## src/rtl/dram_rqst_splitter_pkg.sv

```systemverilog
// Shared definitions for the DRAM request splitter and the master controller's field extraction.
package dram_rqst_splitter_pkg;

  typedef enum logic [1:0] {
    ST_IDLE  = 2'd0,
    ST_ISSUE = 2'd1,
    ST_DRAIN = 2'd2
  } state_e;

  localparam int unsigned ADDR_W      = 32;
  localparam int unsigned LEN_W       = 12;
  localparam int unsigned RQST_W      = ADDR_W + LEN_W + 1;

  // Bit positions of the packed request entry {addr, len, rnw}
  localparam int unsigned ADDR_MSB    = 44;
  localparam int unsigned LEN_MSB     = 12;
  localparam int unsigned RNW_BIT     = 0;

  // Commands must be aligned to this many bytes in both address and length
  localparam int unsigned ALIGN_BYTES = 16;
  localparam int unsigned ALIGN_BITS  = $clog2(ALIGN_BYTES);

  typedef struct packed {
    logic [ADDR_W-1:0] addr;
    logic [LEN_W-1:0]  len;
    logic              rnw;
  } dram_rqst_t;

endpackage

```

## src/rtl/dram_rqst_splitter.sv

```systemverilog
// Splits one DMA command into boundary-aligned PLB bursts and tracks their completion.
module dram_rqst_splitter
  import dram_rqst_splitter_pkg::*;
#(
  parameter int unsigned DRAM_RQST_FIFO_DATA_WIDTH = 45,
  parameter int unsigned MAX_BURST_BYTES           = 128,
  parameter int unsigned CMD_LEN_WIDTH             = 24,
  parameter int unsigned OUTSTANDING_WIDTH         = 20
) (
  input  logic                                 Bus2IP_Clk,
  input  logic                                 Bus2IP_Reset,
  input  logic                                 i_cmd_valid,
  output logic                                 o_cmd_ready,
  input  logic [31:0]                          i_cmd_addr,
  input  logic [CMD_LEN_WIDTH-1:0]             i_cmd_bytes,
  input  logic                                 i_cmd_rnw,
  output logic [DRAM_RQST_FIFO_DATA_WIDTH-1:0] o_dram_rqst_fifo_data,
  output logic                                 o_dram_rqst_fifo_we,
  input  logic                                 i_dram_rqst_fifo_full,
  input  logic                                 i_rqst_complete,
  output logic                                 o_busy,
  output logic                                 o_done,
  output logic                                 o_err
);

  localparam int unsigned BURST_BITS = $clog2(MAX_BURST_BYTES);
  localparam int unsigned BND_W      = BURST_BITS + 1;

  state_e                       state, state_nxt;
  logic [ADDR_W-1:0]            addr_q, addr_d;
  logic [CMD_LEN_WIDTH-1:0]     remaining_q, remaining_d;
  logic                         rnw_q, rnw_d;
  logic [OUTSTANDING_WIDTH-1:0] outstanding_q, outstanding_d;
  logic                         done_q, done_d;
  logic                         err_q, err_d;

  logic [BND_W-1:0]             boundary;
  logic [CMD_LEN_WIDTH-1:0]     chunk;
  logic                         cmd_bad;
  logic                         push;
  logic                         cpl;
  dram_rqst_t                   rqst;

  // Largest burst that fits the remaining bytes without crossing a burst-aligned boundary
  always_comb begin
    boundary = BND_W'(MAX_BURST_BYTES) - BND_W'(addr_q[BURST_BITS-1:0]);
    chunk    = (remaining_q < CMD_LEN_WIDTH'(boundary)) ? remaining_q
                                                        : CMD_LEN_WIDTH'(boundary);
    cmd_bad  = (i_cmd_addr[ALIGN_BITS-1:0] != '0) ||
               (i_cmd_bytes[ALIGN_BITS-1:0] != '0) ||
               (i_cmd_bytes == '0);
    rqst.addr = addr_q;
    rqst.len  = LEN_W'(chunk);
    rqst.rnw  = rnw_q;
  end

  // Next-state, datapath update and pulse generation
  always_comb begin
    state_nxt     = state;
    addr_d        = addr_q;
    remaining_d   = remaining_q;
    rnw_d         = rnw_q;
    outstanding_d = outstanding_q;
    done_d        = 1'b0;
    err_d         = 1'b0;
    push          = 1'b0;
    cpl           = i_rqst_complete && (state != ST_IDLE);

    case (state)
      ST_IDLE: begin
        if (i_cmd_valid) begin
          if (cmd_bad) begin
            err_d = 1'b1;
          end else begin
            addr_d        = i_cmd_addr;
            remaining_d   = i_cmd_bytes;
            rnw_d         = i_cmd_rnw;
            outstanding_d = '0;
            state_nxt     = ST_ISSUE;
          end
        end
      end
      ST_ISSUE: begin
        push = !i_dram_rqst_fifo_full;
        if (push) begin
          addr_d      = addr_q + ADDR_W'(chunk);
          remaining_d = remaining_q - chunk;
          if (remaining_q == chunk) state_nxt = ST_DRAIN;
        end
      end
      ST_DRAIN: begin
        if (outstanding_q == '0) begin
          done_d    = 1'b1;
          state_nxt = ST_IDLE;
        end
      end
      default: state_nxt = ST_IDLE;
    endcase

    // A push and a completion in the same cycle cancel; decrement saturates at zero
    if (push && !cpl) begin
      outstanding_d = outstanding_q + OUTSTANDING_WIDTH'(1);
    end else if (!push && cpl && (outstanding_q != '0)) begin
      outstanding_d = outstanding_q - OUTSTANDING_WIDTH'(1);
    end
  end

  // State register
  always_ff @(posedge Bus2IP_Clk or posedge Bus2IP_Reset) begin
    if (Bus2IP_Reset) state <= ST_IDLE;
    else              state <= state_nxt;
  end

  // Datapath and pulse registers
  always_ff @(posedge Bus2IP_Clk or posedge Bus2IP_Reset) begin
    if (Bus2IP_Reset) begin
      addr_q        <= '0;
      remaining_q   <= '0;
      rnw_q         <= 1'b0;
      outstanding_q <= '0;
      done_q        <= 1'b0;
      err_q         <= 1'b0;
    end else begin
      addr_q        <= addr_d;
      remaining_q   <= remaining_d;
      rnw_q         <= rnw_d;
      outstanding_q <= outstanding_d;
      done_q        <= done_d;
      err_q         <= err_d;
    end
  end

  assign o_cmd_ready           = (state == ST_IDLE);
  assign o_busy                = (state != ST_IDLE);
  assign o_dram_rqst_fifo_we   = push;
  assign o_dram_rqst_fifo_data = (state == ST_ISSUE) ? DRAM_RQST_FIFO_DATA_WIDTH'(rqst) : '0;
  assign o_done                = done_q;
  assign o_err                 = err_q;

endmodule
```

## config.mk

```make
export PLATFORM = asap7
export DESIGN_NAME = dram_rqst_splitter
export DESIGN_NICKNAME = d
export VERILOG_FILES = /design/src/rtl/dram_rqst_splitter_pkg.sv /design/src/rtl/dram_rqst_splitter.sv
export SDC_FILE = /design/constraint.sdc
export NUM_CORES = 1
export LEC_CHECK = 0
export BUFFER_PORTS_ARGS = -buffer_cell BUFx2_ASAP7_75t_R
export CORE_MARGIN = 1
export CORE_UTILIZATION = 64
export CORNER = TC
export CTS_BUF_LIST = BUFx16f_ASAP7_75t_R
export DETAILED_ROUTE_END_ITERATION = 10
export PLACE_DENSITY = 0.95
export SYNTH_ARGS = -nofsm -noshare
export SYNTH_HDL_FRONTEND = slang
export SYNTH_SLANG_ARGS = --single-unit
```

## constraint.sdc

```tcl
# times in ps, capacitances in fF
create_clock -name Bus2IP_Clk -period 1835 [get_ports Bus2IP_Clk]
set_input_delay 183.5 -clock Bus2IP_Clk [delete_from_list [all_inputs] [get_ports Bus2IP_Clk]]
set_output_delay 183.5 -clock Bus2IP_Clk [all_outputs]
set_load 3 [all_outputs]
```

==> flow_summary.ini, run 1 <==
[synthesis]
synth_cell_types = 39
synthCells = 838
ys.flop_type = DFFASRHQNx1
yosysWarnings = 1
ys_ff_latch = 81
syn_avg_cell_area_um2 = 0.123
async_flop_share_pct = 100
seq_area_frac_synth_pct = 29.7
syn_area_um2 = 103

[global_routing]
grt_pass1_wl_mm = 3.63
grt_max_degree = 78
grt_pass1_vias = 7646
grt_overflow = 0
grt_usage_pct = 12.8

[sta]
finalSetupTns_ps = 0
maxSlewViolCount = 0
maxSlewHeadroom_pct = 23.8
tightest_slew_ps = 244
grt_setup_unrepaired = false
setup_violations = 0
fin_crit_ps = 758
fin_crit_sh_pct = 41.3
final-hold-violation-count = 0
clock_skew_ps = 4.94
max_freq_mhz = 1320

[cells_and_area]
drive_gt1_share_pct = 28.8
syn2layout_area_growth_pct = 12.2
fin_util_pct = 73.8
nets = 1040
antenna_cells = 0

[pwr]
swShare_pct = 36.4
pwr-share-seq_pct = 37.3
power.density_mw_per_mm2 = 1520
p_comb_share_pct = 29.8
power_frac_clock_pct = 32.9
ir_drop_uv = 650
power_leakage_nw = 92.8
switchingPower_mw = 0.0643
power.internal_mw = 0.112

[placement]
hpwl_mm = 1.63
gp_congestion = 0.591
io_buffers = 107

[clock_network]
cts_setup_buffers = 0
cts_buffers = 9
post_cts_resized = 0
clock-sinks = 81
clockBufferDepth = 2
cts_root_buffer = BUFx16f
htree_levels = 3
ctsHoldBuffers = 0
cts_tree = done
clkTransAtPathRegs_ps = 11
clk_latency_ps = 50

[critical_path]
critPathCaptureType = flip-flop
path_max_fanout = 23
crit_arrival_ps = 800
cp.required_ps = 1876
crit_type = flip-flop to flip-flop
r2r_slack_ps = 1077
worstSetupStartpointType = flip-flop

[outcome]
status = finished, final reports clean

[routing]
wl_per_cell_um = 2.14
postRouteAntennaNets = 0
via_per_inst = 8.14
first_pass_iters = 4
num_vias = 8739
drtIter0Drc = 366
drc_errors = 0
drt-total-wl_mm = 2.30

[run]
max_cap_violations = 0

[hold_path]
hold_path_class = flip-flop to flip-flop

[floorplan]
rows = 46
ios = 112
die-area_um2 = 216
core_um2 = 157
initial_utilization_pct = 65.8
fp.dieH_um = 14.7
die_x_um = 14.7
## layer usage
layer | wire length (um) | up-vias | share of wire, % | GRT usage, %
M1 | - | 3198 | - | -
M2 | 714 | 4658 | 31 | 29.4
M3 | 1130 | 778 | 49 | 26.0
M4 | 333 | 105 | 14 | 2.44
M5 | 122 | 0 | 5.3 | 5.02
M6 | 0 | 0 | 0 | 0
M7 | 0 | - | 0 | 0
## power by group through the flow
stage          combinational [mW]  sequential (mW)  clock, mW
2_1_floorplan              0.0532           0.0592          0
3_3_place_gp               0.0512           0.0660          0
3_5_place_dp               0.0520           0.0661          0
4_1_cts                    0.0521           0.0655     0.0582
5_1_grt                    0.0548           0.0666     0.0600
6_report                   0.0525           0.0658     0.0581
## state kept, by name, summed over array words and instances (netlist names)
register	cells
addr_q	32
o_done	1
o_err	1
outstanding_q	20
remaining_q	24
rnw_q	1
state	2
## cells in the mapped netlist (4+ instances only)
library cell / n / share of area, %
OA211x2: 17 / 1.9
OAI21x1: 34 / 3.8
NAND3x1: 5 / 0.78
OR3x1: 61 / 5.2
BUFx3: 7 / 0.59
NOR2x1: 41 / 3.5
AO32x1: 12 / 1.4
NAND2x1: 32 / 2.7
DFFASRHQNx1: 81 / 30
AND3x1: 55 / 4.7
AO21x1: 68 / 5.8
OR2x2: 19 / 1.6
BUFx2: 56 / 4.0
AOI21x1: 14 / 1.6
OR5x1: 10 / 1.1
OAI22x1: 9 / 1.3
AO22x1: 6 / 0.76
AOI22x1: 24 / 3.4
XNOR2x2: 22 / 3.4
AND2x2: 26 / 2.2
AND4x1: 20 / 2.0
XOR2x2: 4 / 0.62
INVx1: 87 / 3.7
OA21x2: 59 / 5.8
AO221x1: 13 / 1.8
OR4x1: 27 / 2.7
AND5x1: 7 / 0.79
## path summary, 6_finish.rpt
check                                 from                end  cells after the start
setup reg to reg                 addr_q[1]         addr_q[17]                     16
setup / recovery                 addr_q[1]         addr_q[17]                     16
hold / removal             remaining_q[18]    remaining_q[18]                      1
min in group asynchronous     Bus2IP_Reset         addr_q[22]                      2
hold reg to reg            remaining_q[18]    remaining_q[18]                      1
max in group asynchronous     Bus2IP_Reset  outstanding_q[13]                      3
## placed cells by master (no fill, tap or decap), types with 5 or more instances in the layout
master,netlist,layout
AND2x2,26,26
AND3x1,55,55
AND4x1,20,20
AND5x1,7,7
AO21x1,68,68
AO221x1,13,13
AO22x1,6,6
AO32x1,12,12
AOI21x1,14,14
AOI22x1,24,24
BUFx16f,0,9
BUFx2,56,107
BUFx3,7,5
DFFASRHQNx1,81,81
INVx1,87,88
NAND2x1,32,32
NAND3x1,5,5
NOR2x1,41,41
OA211x2,17,17
OA21x2,59,59
OAI21x1,34,34
OAI22x1,9,9
OR2x2,19,19
OR3x1,61,61
OR4x1,27,27
OR5x1,10,10
TIEHIx1,1,81
XNOR2x2,22,22
## kinds of logic after synthesis
kind of cell,after synthesis,synth area share [%]
compound gates,264,28.9
xor+xnor,26,4.04
fa+ha+maj,4,0.649
buf+inv,155,8.88
flops,81,29.7
other cells,2,0.0847
simple gates,306,27.7
## per-stage QoR
step / cells / power, mW / setup slack (ps) / hold slack, ps / cell area [um2]
after floorplan: 921 / 0.112 / 1128 / 54.8 / 107
after global placement: 1057 / 0.117 / 1094 / 57.8 / 112
after detailed placement: 1057 / 0.118 / 1087 / 59.2 / 112
after CTS: 1073 / 0.176 / 1084 / 58.8 / 116
after global routing: 1073 / 0.181 / 1052 / 61.1 / 116
final: 1073 / 0.177 / 1077 / 59.2 / 116
## layout make-up
| class | count | area [um2] |
|---|---|---|
| multi-input cells | 600 | 63.3 |
| fillers | 754 | 41.1 |
| flip-flops and latches | 81 | 30.7 |
| repair buffers | 112 | 8.24 |
| inverters | 87 | 3.82 |
| tie cells | 85 | 3.72 |
| clock buffers | 9 | 2.89 |
| well taps | 92 | 2.68 |
| clock inverters | 7 | 0.481 |
## worst max-delay path, cell delays in order, from the launching register on
cell and delay, ps:
DFFASRHQNx1 105, AND5x2 79, AO221x1 44, AND3x1 37, AND3x1 29, AO31x2 66
NOR2x1 26, AO21x1 35, FAx1 54, INVx1 24, AND3x1 22, OR3x1 31
AO31x2 23, OA21x2 33, OA22x2 45, OR5x1 50, OA211x2 37
(Power assumes the default switching activity.)
==> run 2: changes to the inputs <==
--- a/config.mk
+++ b/config.mk
@@ -7,11 +7,11 @@
 export LEC_CHECK = 0
 export BUFFER_PORTS_ARGS = -buffer_cell BUFx2_ASAP7_75t_R
 export CORE_MARGIN = 1
-export CORE_UTILIZATION = 64
+export CORE_UTILIZATION = 53
 export CORNER = TC
 export CTS_BUF_LIST = BUFx16f_ASAP7_75t_R
 export DETAILED_ROUTE_END_ITERATION = 10
-export PLACE_DENSITY = 0.95
+export PLACE_DENSITY = 0.88
 export SYNTH_ARGS = -nofsm -noshare
 export SYNTH_HDL_FRONTEND = slang
 export SYNTH_SLANG_ARGS = --single-unit
==> constraint.sdc (replaced) <==
# times in ps, capacitances in fF
create_clock -name Bus2IP_Clk -period 640 [get_ports Bus2IP_Clk]
set_input_delay 64 -clock Bus2IP_Clk [delete_from_list [all_inputs] [get_ports Bus2IP_Clk]]
set_output_delay 64 -clock Bus2IP_Clk [all_outputs]
set_load 3 [all_outputs]
==> run 2 against run 1 <==
  * Sequential share of layout area shrank 0.56 points
  * Power grew to 2.9 times the previous value
  * Final area grew 2.2%
  * Sequential power grew to 2.6 times the previous value
  * Largest cell class unchanged
  * Die area grew 18%
  * Fmax grew 22%
  * Clock skew shrank 0.35 ps
  * Sequential cell count is the same
  * Cell count grew 3.1%
  * Critical endpoint unchanged
==> flow_summary.ini, run 2 (synthesis results as in run 1) <==
[placement]
io_buffers = 107
pre_cts_slack_ps = 28.0
gp_congestion = 0.585
hpwl_mm = 1.76

[routing]
drtIter0Drc = 276
drt-total-wl_mm = 2.42
wl_per_cell_um = 2.19
postRouteAntennaNets = 0
m3_length_mm = 1.20
first_pass_iters = 4
drt-m2-wl_um = 796
num_vias = 8799
via_per_inst = 7.96
route.m4.wl_um = 341
drc_errors = 0

[pwr]
p_comb_share_pct = 33.7
switchingPower_mw = 0.187
power_leakage_nw = 96.7
ir_drop_uv = 1870
power.internal_mw = 0.327
pwr-share-seq_pct = 33.8
power_mw = 0.514
swShare_pct = 36.3
power_frac_clock_pct = 32.5
power.density_mw_per_mm2 = 4340

[sta]
maxSlewViolCount = 0
whs_ps = 32.0
layout_setup_ws_ps = 20.7
maxSlewHeadroom_pct = 31.9
finalSetupTns_ps = 0
setup_violations = 0
final-hold-violation-count = 0
fin_crit_ps = 619
max_freq_mhz = 1610
grt_setup_unrepaired = false
fin_crit_sh_pct = 96.8
clock_skew_ps = 4.59
tightest_slew_ps = 218

[cells_and_area]
regMostFlops = addr_q
layout_common_cells = BUFx2, INVx1, DFFASRHQNx1, TIEHIx1, AO21x1
final_common_cell = BUFx2
drive_gt1_share_pct = 30.9
syn2layout_area_growth_pct = 14.6
largest_register_ffs = 32
antenna_cells = 0
reg.largest.list = addr_q x32, remaining_q x24, outstanding_q x20
nets = 1064
nFillCells = 973

[global_routing]
grt_usage_pct = 11.6
grt_overflow = 0
grt_pass1_wl_mm = 3.82
grt_max_degree = 65
grt_pass1_vias = 7746

[outcome]
status = finished, final reports clean

[critical_path]
critPathLaunch = addr_q[2]
crit_arrival_ps = 660
path_max_fanout = 10
cp_slowest_cell = DFFASRHQNx1
crit_type = flip-flop to flip-flop
crit_chain = AND5x2 > BUFx3 > OR3x1 > OA211x2 > OR2x2 > AO31x2 > AO21x1 > FAx1 > INVx1 > AND3x1 > OR3x1 > AO31x2 > OA21x2 > OA22x2 > OR5x1 > OA211x2
reg2reg_from = addr_q[2]
cp.required_ps = 681
r2r_slack_ps = 21
worst_path_largest_cell_delay_ps = 79
worst-r2r-cell-count = 16
critPathCaptureType = flip-flop
worstSetupStartpointType = flip-flop

[clock_network]
clk_latency_ps = 50
cts_root_buffer = BUFx16f
clockBufferDepth = 2
cts_buffers = 9
clkTransAtPathRegs_ps = 12
cts_tree = done
post_cts_resized = 0
ctsHoldBuffers = 0
htree_levels = 3
clock-sinks = 81
cts_setup_buffers = 0

[floorplan]
ios = 112
die-area_um2 = 255
die_x_um = 16.0
core_um2 = 192
rows = 51
fp.dieH_um = 16.0
initial_utilization_pct = 53.8

[hold_path]
hold_start = i_cmd_valid
hold_path_class = input port to flip-flop
min_path_cells = 2

[run]
max_cap_violations = 0
[run 2: cell count changes in the layout (fill, tap and decap cells not counted), sizes merged]
cell,previous run,this run
BUF,121,145
INV,94,93
[run 2: layout make-up]
type | count | area [um2] | area share, %
clock inverters | 6 | 0.452 | 0.382
multi-input cells | 600 | 63.4 | 53.6
tie cells | 85 | 3.72 | 3.14
inverters | 87 | 3.82 | 3.23
flip-flops and latches | 81 | 30.7 | 25.9
well taps | 102 | 2.97 | 2.51
clock buffers | 9 | 2.89 | 2.44
repair buffers | 136 | 10.4 | 8.78
[run 2: routing by layer]
metal	track usage (%)	vias to the layer above	part of all wire, %
M4	2.54	84	14
M7	0	-	0
M5	3.06	0	3.4
M1	-	3245	-
M2	27.6	4753	33
M6	0	0	0
M3	23.3	717	50
[run 2: power by group through the flow]
| stage | combinational [mW] | sequential, mW | clock [mW] |
|---|---|---|---|
| 2_1_floorplan | 0.153 | 0.170 | 0 |
| 6_report | 0.173 | 0.174 | 0.167 |
| 4_1_cts | 0.172 | 0.174 | 0.168 |
| 3_5_place_dp | 0.171 | 0.176 | 0 |
| 5_1_grt | 0.181 | 0.176 | 0.173 |
| 3_3_place_gp | 0.170 | 0.175 | 0 |
[run 2: worst paths after layout]
path	endpoint
max in group asynchronous	addr_q[1]
worst min-delay path	o_err
worst max register to register	addr_q[17]
worst min register to register	remaining_q[18]
worst max-delay path	addr_q[17]
min in group asynchronous	addr_q[22]
[run 2: per-stage QoR]
| step | std cells | utilization, % | instance area [um2] |
|---|---|---|---|
| 5_1_grt | 1106 | 61.7 | 118 |
| 6_report | 1106 | 61.7 | 118 |
| 3_3_place_gp | 1091 | 60.0 | 115 |
| 3_5_place_dp | 1091 | 60.0 | 115 |
| 2_1_floorplan | 921 | - | 107 |
| 4_1_cts | 1106 | 61.7 | 118 |
[run 2: worst max-delay path: cells and delay by family (launching register included)]
| family | cells | cell delay (ps) |
|---|---|---|
| adders and majority gates | 1 | 34 |
| buffers and inverters | 2 | 49 |
| AOI/OAI and AO/OA | 7 | 237 |
| DFF | 1 | 79 |
| and+or+nand+nor | 6 | 207 |
==> run 3: changes to the inputs <==
--- a/config.mk
+++ b/config.mk
@@ -12,6 +12,7 @@
 export CTS_BUF_LIST = BUFx16f_ASAP7_75t_R
 export DETAILED_ROUTE_END_ITERATION = 10
 export PLACE_DENSITY = 0.88
+export RECOVER_POWER = 25
 export SYNTH_ARGS = -nofsm -noshare
 export SYNTH_HDL_FRONTEND = slang
 export SYNTH_SLANG_ARGS = --single-unit
==> run 3 against run 2 <==
  * The flow now finishes with violations (max-slew violations)
  * Routed wire length fell by 0.25%
  * Fmax about the same
  * Register-to-register slack hardly changed
  * Clock-buffer cell count unchanged
  * Largest power group unchanged
  * Power hardly changed
  * Via count increased by 0.88%
  * Global-route usage unchanged
  * Cell count unchanged
  * Core utilization hardly changed
==> flow_summary.ini, run 3 (synthesis results as in run 1) <==
[global_routing]
grt_usage_pct = 11.6
grt_pass1_vias = 7746
grt_pass1_wl_mm = 3.82
grt_max_degree = 65
grt_overflow = 0

[clock_network]
clock-sinks = 81
cts_tree = done
clk_latency_ps = 50
cts_setup_buffers = 0
clkTransAtPathRegs_ps = 12
cts_root_buffer = BUFx16f
post_cts_resized = 0
cts_buffers = 9
ctsHoldBuffers = 0
clockBufferDepth = 2
htree_levels = 3

[routing]
drtIter0Drc = 243
drc_errors = 0
postRouteAntennaNets = 0
num_vias = 8876
first_pass_iters = 4
via_per_inst = 8.03
drt-total-wl_mm = 2.41
wl_per_cell_um = 2.18

[sta]
final-hold-violation-count = 0
fin_crit_sh_pct = 96.8
grt_setup_unrepaired = false
whs_ps = 31.9
setup_violations = 0
fin_crit_ps = 620
maxSlewHeadroom_pct = -3.81
max_freq_mhz = 1610
clock_skew_ps = 4.89
finalSetupTns_ps = 0
maxSlewViolCount = 37
layout_setup_ws_ps = 20.2
tightest_slew_ps = 332

[critical_path]
worstSetupStartpointType = flip-flop
crit_chain = AND5x2 > BUFx3 > OR3x1 > OA211x2 > OR2x2 > AO31x2 > AO21x1 > FAx1 > INVx1 > AND3x1 > OR3x1 > AO31x2 > OA21x2 > OA22x2 > OR5x1 > OA211x2
path_max_fanout = 10
worst_path_largest_cell_delay_ps = 79
crit_arrival_ps = 660
critPathCaptureType = flip-flop
worst-r2r-cell-count = 16
cp_slowest_cell = DFFASRHQNx1
cp.required_ps = 680
r2r_slack_ps = 20
reg2reg_from = addr_q[2]
critPathLaunch = addr_q[2]
timing.rr.end = addr_q[17]
crit_type = flip-flop to flip-flop

[hold_path]
min_path_cells = 2
hold_start = i_cmd_valid
hold_path_class = input port to flip-flop
min_to = o_err

[outcome]
status = finished, violations left
violations = max-slew violations

[placement]
pre_cts_slack_ps = 28.0
place_inst = 1091
hpwl_mm = 1.76
dpl_cell_area_um2 = 115
io_buffers = 107
gp_congestion = 0.585

[cells_and_area]
fin_util_pct = 61.7
syn2layout_area_growth_pct = 14.6
nFillCells = 975
largest_register_ffs = 32
stdcell_area_um2 = 118
layout_common_cells = BUFx2, INVx1, DFFASRHQNx1, TIEHIx1, AO21x1
final_common_cell = BUFx2
nets = 1064
multiInputGateArea_um2 = 63.4
stdcell_count = 1106
seq_area_um2 = 30.7
regMostFlops = addr_q
drive_gt1_share_pct = 30.8
reg.largest.list = addr_q x32, remaining_q x24, outstanding_q x20
antenna_cells = 0

[floorplan]
core_um2 = 192
rows = 51
initial_utilization_pct = 53.8
die_x_um = 16.0
die-area_um2 = 255
ios = 112
fp.dieH_um = 16.0

[pwr]
pwr-share-seq_pct = 33.8
swShare_pct = 36.3
switchingPower_mw = 0.187
power_frac_clock_pct = 32.5
ir_drop_uv = 1870
power.internal_mw = 0.327
power_leakage_nw = 96.7
power_mw = 0.514
p_comb_share_pct = 33.7
power.density_mw_per_mm2 = 4340

[run]
max_cap_violations = 0
## run 3: final cells by class
type                    count  area share (%)
inverters                  87            3.22
multi-input cells         600            53.6
well taps                 102            2.51
flip-flops and latches     81            25.9
clock buffers               9            2.44
tie cells                  85            3.14
clock inverters             6           0.382
repair buffers            136            8.77
## run 3: power groups by stage
stage               clock, mW  sequential [mW]  combinational [mW]
finish                  0.167            0.174               0.173
detailed placement          0            0.176               0.171
global placement            0            0.175               0.170
CTS                     0.168            0.174               0.172
global route            0.173            0.176               0.181
floorplan                   0            0.170               0.153
## run 3: worst max-delay path by stage
stage	to	slack (ps)	cells after the start
6_report	addr_q[17]	20	16
3_5_place_dp	addr_q[17]	28	16
5_1_grt	addr_q[17]	8	16
2_1_floorplan	addr_q[17]	-19	20
4_1_cts	addr_q[17]	25	16
3_3_place_gp	addr_q[17]	34	16
## run 3: worst max-delay path, delay by kind of cell (launching register included)
kind,cells,cell delay (ps)
adder cells (fa/ha/maj),1,34
flip-flops,1,79
AO/OA/AOI/OAI,7,237
buffers and inverters,2,49
AND/OR/NAND/NOR,6,207
## run 3: per-layer routing
metal | wire (um) | share of wire (%) | GRT usage, %
M7 | 0 | 0 | 0
M6 | 0 | 0 | 0
M5 | 80 | 3.3 | 3.06
M4 | 350 | 15 | 2.54
M3 | 1190 | 49 | 23.3
M2 | 793 | 33 | 27.6
